--- config.mk ---
export PLATFORM = ihp-sg13g2
export DESIGN_NAME = alu_cmd_sequencer
export DESIGN_NICKNAME = d
export VERILOG_FILES = /design/src/rtl/alu_cmd_sequencer.sv
export SDC_FILE = /design/constraint.sdc
export NUM_CORES = 1
export LEC_CHECK = 0
export BUFFER_PORTS_ARGS = -buffer_cell sg13g2_buf_4
export CAP_MARGIN = 20
export CORE_ASPECT_RATIO = 0.75
export CORE_MARGIN = 18
export CORE_UTILIZATION = 45
export CTS_CLUSTER_SIZE = 8
export DETAILED_ROUTE_END_ITERATION = 10
export PLACE_DENSITY_LB_ADDON = 0.2
export SYNTH_ARGS = -nofsm -noshare
export SYNTH_HDL_FRONTEND = slang
export SYNTH_SLANG_ARGS = --single-unit
export TNS_END_PERCENT = 10
--- constraint.sdc ---
create_clock -name clk -period 1.1 [get_ports clk]
set_clock_uncertainty 0.1 [all_clocks]
set_input_delay 0 -clock clk [delete_from_list [all_inputs] [get_ports clk]]
set_output_delay 0 -clock clk [all_outputs]
set_load 0.05 [all_outputs]
--- src/rtl/alu_cmd_sequencer.sv ---
// ---------------------------------------------------------------------------
// alu_cmd_sequencer
//
// This block is the initiator side of the 16-bit ALU breadboard interface.
// It accepts one operation command at a time over a valid/ready handshake.
// It drives the ALU operand and opcode inputs from registers, waits a
// programmable settle time, and then captures the ALU result and error.
// The captured values go back to the consumer over a valid/ready response
// handshake. A 32-bit accumulator keeps the last error-free result so that
// chained operations can reuse it as operand A.
//
// Parameters:
//   WIDTH   operand width (ALU input width)
//   RES_W   result width (ALU result width)
//   SETTLE  cycles the ALU inputs are held before capture (1..15)
//
// Ports:
//   clk         rising-edge clock
//   rst         asynchronous, active-low reset
//   cmd_valid   command present
//   cmd_ready   sequencer can accept a command (state is IDLE)
//   cmd_a       operand A
//   cmd_b       operand B
//   cmd_op      ALU opcode (0 add, 1 sub, 2 mul, 3 div, 4 mod)
//   cmd_acc     use acc[WIDTH-1:0] in place of cmd_a
//   alu_a       registered operand A to the ALU
//   alu_b       registered operand B to the ALU
//   alu_op      registered opcode to the ALU
//   alu_result  ALU result
//   alu_error   ALU error (bit0 add/sub overflow, bit1 divide/mod by zero)
//   rsp_valid   response present
//   rsp_ready   consumer accepts the response
//   rsp_result  captured result
//   rsp_error   captured error
//   acc         accumulator value
//   busy        high whenever the state is not IDLE
//
// Optional feature macro: ALU_ILLEGAL_OP_CHECK_EN
//   When this macro is defined, the block does not issue opcodes above 4 to
//   the ALU. Instead, it answers one cycle after acceptance with a zero
//   result and error 2'b11. When the macro is undefined, every opcode is
//   forwarded to the ALU.
// ---------------------------------------------------------------------------
module alu_cmd_sequencer #(
  parameter int WIDTH  = 16,
  parameter int RES_W  = 32,
  parameter int SETTLE = 2
) (
  input  logic             clk,
  input  logic             rst,
  input  logic             cmd_valid,
  output logic             cmd_ready,
  input  logic [WIDTH-1:0] cmd_a,
  input  logic [WIDTH-1:0] cmd_b,
  input  logic [3:0]       cmd_op,
  input  logic             cmd_acc,
  output logic [WIDTH-1:0] alu_a,
  output logic [WIDTH-1:0] alu_b,
  output logic [3:0]       alu_op,
  input  logic [RES_W-1:0] alu_result,
  input  logic [1:0]       alu_error,
  output logic             rsp_valid,
  input  logic             rsp_ready,
  output logic [RES_W-1:0] rsp_result,
  output logic [1:0]       rsp_error,
  output logic [RES_W-1:0] acc,
  output logic             busy
);

  // The counter reaches zero on the cycle before capture.
  // Loading SETTLE-1 therefore puts rsp_valid at edge N+SETTLE.
  localparam logic [3:0] SETTLE_LOAD = 4'(SETTLE - 1);

  typedef enum logic [1:0] {
    ST_IDLE = 2'd0,
    ST_WAIT = 2'd1,
    ST_RESP = 2'd2
  } state_e;

  state_e           state_q, state_d;
  logic [3:0]       cnt_q, cnt_d;
  logic [WIDTH-1:0] alu_a_q, alu_a_d;
  logic [WIDTH-1:0] alu_b_q, alu_b_d;
  logic [3:0]       alu_op_q, alu_op_d;
  logic             rsp_valid_q, rsp_valid_d;
  logic [RES_W-1:0] rsp_result_q, rsp_result_d;
  logic [1:0]       rsp_error_q, rsp_error_d;
  logic [RES_W-1:0] acc_q, acc_d;
`ifdef ALU_ILLEGAL_OP_CHECK_EN
  logic             illegal_q, illegal_d;
`endif

  // Next-state and datapath logic.
  // The ALU input registers change only when a command is accepted.
  // The response registers change only on capture or at the handshake.
  always_comb begin
    state_d      = state_q;
    cnt_d        = cnt_q;
    alu_a_d      = alu_a_q;
    alu_b_d      = alu_b_q;
    alu_op_d     = alu_op_q;
    rsp_valid_d  = rsp_valid_q;
    rsp_result_d = rsp_result_q;
    rsp_error_d  = rsp_error_q;
    acc_d        = acc_q;
`ifdef ALU_ILLEGAL_OP_CHECK_EN
    illegal_d    = illegal_q;
`endif

    case (state_q)
      ST_IDLE: begin
        if (cmd_valid) begin
          state_d = ST_WAIT;
`ifdef ALU_ILLEGAL_OP_CHECK_EN
          // An illegal opcode leaves the ALU inputs untouched.
          // It takes a single WAIT cycle so that the response appears at N+1.
          illegal_d = (cmd_op > 4'd4);
          if (cmd_op > 4'd4) begin
            cnt_d = '0;
          end else begin
            alu_a_d  = cmd_acc ? acc_q[WIDTH-1:0] : cmd_a;
            alu_b_d  = cmd_b;
            alu_op_d = cmd_op;
            cnt_d    = SETTLE_LOAD;
          end
`else
          alu_a_d  = cmd_acc ? acc_q[WIDTH-1:0] : cmd_a;
          alu_b_d  = cmd_b;
          alu_op_d = cmd_op;
          cnt_d    = SETTLE_LOAD;
`endif
        end
      end

      ST_WAIT: begin
        if (cnt_q == 4'd0) begin
          state_d      = ST_RESP;
          rsp_valid_d  = 1'b1;
          rsp_result_d = alu_result;
          rsp_error_d  = alu_error;
`ifdef ALU_ILLEGAL_OP_CHECK_EN
          if (illegal_q) begin
            rsp_result_d = '0;
            rsp_error_d  = 2'b11;
          end
`endif
        end else begin
          cnt_d = cnt_q - 4'd1;
        end
      end

      ST_RESP: begin
        // The accumulator only takes error-free results.
        if (rsp_ready) begin
          state_d     = ST_IDLE;
          rsp_valid_d = 1'b0;
          if (rsp_error_q == 2'b00) begin
            acc_d = rsp_result_q;
          end
        end
      end

      default: begin
        state_d = ST_IDLE;
      end
    endcase
  end

  // State register. Reset discards any pending command or response.
  always_ff @(posedge clk or negedge rst) begin
    if (!rst) begin
      state_q      <= ST_IDLE;
      cnt_q        <= '0;
      alu_a_q      <= '0;
      alu_b_q      <= '0;
      alu_op_q     <= '0;
      rsp_valid_q  <= 1'b0;
      rsp_result_q <= '0;
      rsp_error_q  <= '0;
      acc_q        <= '0;
`ifdef ALU_ILLEGAL_OP_CHECK_EN
      illegal_q    <= 1'b0;
`endif
    end else begin
      state_q      <= state_d;
      cnt_q        <= cnt_d;
      alu_a_q      <= alu_a_d;
      alu_b_q      <= alu_b_d;
      alu_op_q     <= alu_op_d;
      rsp_valid_q  <= rsp_valid_d;
      rsp_result_q <= rsp_result_d;
      rsp_error_q  <= rsp_error_d;
      acc_q        <= acc_d;
`ifdef ALU_ILLEGAL_OP_CHECK_EN
      illegal_q    <= illegal_d;
`endif
    end
  end

  // cmd_ready and busy are decoded from the registered state only.
  // This means rsp_ready has no combinational path to cmd_ready.
  assign cmd_ready  = (state_q == ST_IDLE);
  assign busy       = (state_q != ST_IDLE);
  assign alu_a      = alu_a_q;
  assign alu_b      = alu_b_q;
  assign alu_op     = alu_op_q;
  assign rsp_valid  = rsp_valid_q;
  assign rsp_result = rsp_result_q;
  assign rsp_error  = rsp_error_q;
  assign acc        = acc_q;

endmodule

Word level (Yosys, flattened, before mapping) --
Cells that the tools add are included.
Storage, ports and cells: register bits 109, input bits 75, logic and storage cells 39
Operators by class: add/sub/neg operators 1, eq/ne operators 6, muxes and demuxes 11, reduce and logical (&&, ||, !) cells 12
Operators by type and width (number):
- $mux W16 | 1
- $reduce_and A3 Y1 | 4
- $mux W4 | 2
- $ne A2 B2 Y1 const B | 4
- $pmux W4 S2 | 1
- $mux W2 | 3
- $pmux W2 S3 | 1
- $reduce_bool A2 Y1 | 3
- $logic_not A2 Y1 | 2
- $logic_not A4 Y1 | 1
- $reduce_and A2 Y1 | 2
- $sub A4 B1 Y4 const B | 1
- $eq A2 B1 Y1 const B | 1
- $eq A2 B2 Y1 const B | 1
- $mux W1 | 2
- $pmux W1 S2 | 1

Logic depth before layout (Yosys ltp) --
depth after elaboration 3, mapped depth 6, mapped depth without buffers 4

Least setup slack after synthesis --
Ideal clock, no wire load.
path type register to register, from reg state_q[1], to reg alu_a_q[0], in the netlist alu_a[0], library setup time 0.123 ns, arrival time 1.106 ns, data required time 0.877 ns, path slack -0.230 ns, stages on the path, launching flop included 7, path buffers 2, clock period less this slack 1.330 ns, cells stage by stage dfrbpq_1 -> or2_2 -> inv_1 -> nand2_1 -> buf_4 -> buf_4 -> mux2_1
Between the ends: cells in the longest elaborated chain, start to end 2
RTL lines:
- start: declaration | line 80 | state_e state_q, state_d;
- start signal: assignment | line 185 | state_q <= state_d;
- $logic_not A2 Y1
- named net cmd_ready | line 52 | output logic cmd_ready,
- $reduce_and A2 Y1 (no line)
- end signal: assignment | line 187 | alu_a_q <= alu_a_d;
- end: declaration | line 82 | logic [WIDTH-1:0] alu_a_q, alu_a_d;
The timed path passes the listed nets, and every way through them passes these cells. A chain may end at the register's enable or synchronous reset.

Worst setup path in the final report --
from reg state_q[0], to reg acc_q[31], in the netlist acc[31]
Between the ends: cells in the longest elaborated chain, start to end 2
RTL lines:
- $eq A2 B2 Y1 | line 110 | case (state_q)
- $reduce_and A3 Y1 (no line)
- end signal: assignment | line 180 | acc_q <= '0;
- end signal: assignment | line 193 | acc_q <= acc_d;
- end: declaration | line 88 | logic [RES_W-1:0] acc_q, acc_d;
Every way passes these cells.

==> results <==
- The worst hold path begins at cmd_acc.
- By area the synthesized netlist is led by sg13g2_dfrbpq_1 67%, sg13g2_mux2_1 26%, sg13g2_buf_4 1.5%, sg13g2_buf_8 0.89%, sg13g2_o21ai_1 0.68%.
- The post-route fraction of the period consumed by the critical path is 102.0%.
- The final routed wire length divided by cell count is around 31 um.
- TritonCTS built the clock tree.
- The data arrival time at the worst-slack endpoint is roughly 1.2 ns.
- The worst setup path is launched from a flop.
- The setup slack of the worst register-to-register path is -0.02 ns.
- The wire length on Metal2 is 10140 um.
- In this run the critical register-to-register path is launched from state_q[0].
- The die covers ~0.029 mm^2.
- Setup repair after global routing could not meet its margin everywhere.
- The transition time at the pin with the least slew margin is roughly 0.22 ns.
- The peak fanout along the critical path is 8.
- The synthesized design devotes to its leading area cell type 66.86% of total area.
- The first global-routing pass estimated approximately 29000 um of wire.
- Routability-driven placement finished with a final weighted congestion of between 0.5 and 0.6.
- The final max-slew violation count is 0.
- The number of inserted diodes is 0.
- The kind of cell with the highest combined delay along the critical path is buffers and inverters.
- Of the synthesized area, sequential elements account for approximately two thirds.
- The peak ir drop on the vdd network is 12.88 mV.
- The final number of hold-violating endpoints is 0.
- The initial antenna violation count is 0.
- The maximum clock frequency is 891.1 MHz.
- The flow inserted 0 tap cells.
- The count of port buffers added during placement is ~180.
- The largest total area in the synthesized netlist belongs to sg13g2_dfrbpq_1.
- The most common cell after layout, fill and taps aside is sg13g2_buf_4.
- Of the cells placed in the final design, the portion with a size suffix greater than 1 is between 30% and 40%.
- In this run the power density over the cells is around 1600 mW/mm^2.
- The layout filler cell count is just over 600.
- The final worst slack is -0.02226 ns.
- From bottom edge to top edge, the die measures approximately 150 um.
- The core area is around 0.017 mm^2.
- The die span in x is roughly 190 um.
- The clock root buffer is sg13g2_buf_8.
- The HPWL after detailed placement is around 13000 um.
- In this run the mean area of a mapped cell was approximately 29 um^2.
- The residual overflow from global routing is 0.
- The count of clock tree sinks is 109.
- The required time of the critical path is around 1.2 ns.
- The wire length on Metal4 is 182 um.
- The number of global-route vias before repair is 3631.
- The number of endpoints failing setup at the final stage is 17.
- The count of state elements after synthesis is 109.
- The later-pin clock latency in the skew report is approximately 0.30 ns.
- Entering global routing, the biggest net connects 17 pins.
- In the global route stage, overall resource usage came out at 8.975%.
- Headroom to the max-slew limit came out at between 90% and 100%.
- The number of top-level pins is 180.
- The final net count is roughly 670.
- The type of the setup path with the least slack is flop to flop.
- The reported max-cap violation count is 0.
- Detailed routing inserted a total of roughly 3300 vias.
- The buffer levels on the longest clock path is 2.
- Once detail routing completed, the nets flagged for antenna violations numbered 0.
- Once the floorplan was initialized, standard cells occupied a little under half of the core.
- In this run the worst setup path begins at state_q[0].
- The critical path goes through nand3b_1 -> nor3_2 -> buf_2 -> buf_8 -> buf_16 -> mux2_2.
- The worst setup path is captured at a flop.
- The clock period minus final worst setup slack is ~1.1 ns.
- For this run, the slowest stage of the critical path takes between 0.15 and 0.2 ns.
- The per-cell via count in the routed design is 5.343.
- In the layout the commonest cells are 186 x sg13g2_buf_4, 116 x sg13g2_mux2_1, 107 x sg13g2_dfrbpq_1.
- Counting the buffers created by CTS gives 17.
- The footprint of the flip-flops and latches is 0.005343 mm^2.
- The standby leakage power is between 400 and 500 nW.
- In the routed design, unresolved DRC markers number 0.
- Together, buffers and inverters on the worst path number 3.
- The floorplan has 30 rows.
- The total power after layout is about 21 mW.
- The multi-input combinational cells in the finished layout cover a total of ~0.0024 mm^2.
- The area growth from synthesis to final layout is 67.11%.
- After detailed routing, the total wire length is 18950 um.
- The count of H-tree levels built during CTS is 4.
- The number of different library cells in the post-synthesis netlist is 22.
- The flow ran to the end, but the final reports show violations.
- The number of iterations in the first detailed-routing pass is 4.
- The final reports fail on max-fanout violations, negative setup slack.
- The count of routing violations after the opening detailed-route iteration is between 150 and 200.
- The slowest cell on the critical path is sg13g2_dfrbpq_2.
- After synthesis the cells add up to roughly 0.0080 mm^2.
- Cells fill between 70% and 80% of the core in the end.
- The number of warning messages in the yosys log is 1.
- The routed wire length on Metal3 is around 8600 um.
- The gate count of the mapped netlist is approximately 270.
- The net count after synthesis is around 350.
- The worst min-delay path class is primary input to flop.
- The max-fanout violation count is 1.
- Clock-pin slew was measured on the worst setup and hold paths at around 0.030 ns.
==> final cells by class <==
cell class / instances / share of cell area (%)
multi-input cells: 146 / 18.20
clock buffers: 29 / 6.267
flip-flops and latches: 109 / 40.04
clock inverters: 3 / 0.1223
repair buffers: 318 / 35.11
inverters: 4 / 0.2583
==> power breakdown <==
| part | switching, mW | internal (mW) |
|---|---|---|
| sequential | 0.896 | 8.03 |
| clock | 1.15 | 2.31 |
| combinational | 4.55 | 3.85 |
| total | 6.59 | 14.2 |
==> path summary, 6_finish.rpt <==
kind / end / cells after the start
worst max-delay path: acc[31] / 6
worst min-delay path: alu_a[6] / 4
worst max register to register: acc[31] / 6
worst min register to register: rsp_valid / 2
max in group asynchronous: acc[23] / 4
min in group asynchronous: rsp_result[14] / 2
==> per-stage QoR <==
| step | hold WS, ns | std cells | area, um^2 | TNS, ns | setup slack [ns] |
|---|---|---|---|---|---|
| detailed placement | 0.06253 | 481 | 10880 | -0.5596 | -0.02468 |
| CTS | 0.08180 | 605 | 13210 | -0.2836 | -0.02743 |
| global placement | 0.06035 | 481 | 10880 | -0.2081 | -0.02857 |
| global route | 0.09034 | 609 | 13350 | -1.843 | -0.08223 |
| floorplan | -0.01963 | 272 | 8041 | 0 | 0.008281 |
| finish | 0.08091 | 609 | 13350 | -0.08430 | -0.02226 |
==> layer usage <==
metal / vias up / part of all wire [%] / track usage (%)
Metal5: - / 0 / 0
Metal4: 0 / 0.96 / 0.1540
Metal3: 37 / 46 / 14.51
Metal2: 1488 / 54 / 22.07
Metal1: 1729 / - / -
==> cells in the mapped netlist (all sizes together) <==
library cell  count
a221oi            1
inv               4
nand3             2
o21ai             6
nor4              1
a22oi             2
nand2             5
a21oi             1
dfrbpq          109
buf              13
nand3b            1
or2               4
nor2b             1
mux2            118
nor2              1
nor3              3
==> worst min-delay path: stages <==
cell and delay [ns]:
sg13g2_buf_4 0.09, sg13g2_buf_1 0.13, sg13g2_mux2_1 0.12, sg13g2_mux2_1 0.09
==> flip-flops by register name (all words and copies together) (netlist names) <==
| register | count |
|---|---|
| alu_op | 4 |
| rsp_error | 2 |
| rsp_valid | 1 |
| state_q | 2 |
| alu_a | 16 |
| acc | 32 |
| rsp_result | 32 |
| cnt_q | 4 |
| alu_b | 16 |
==> what timing repair did <==
action	in CTS	in global routing
gates resized for setup	6	13
setup buffers	13	7
setup endpoints to repair	48	93
hold endpoints to repair	90	0
hold buffers	79	0
pin swaps	3	1
==> logic make-up after synthesis <==
group,after synthesis,share of synthesized area [%]
compound gates,10,1.248
buf+inv,17,2.817
flops,109,66.86
mux,118,26.85
simple gates,18,2.226
Power figures use the tool's default switching activity.
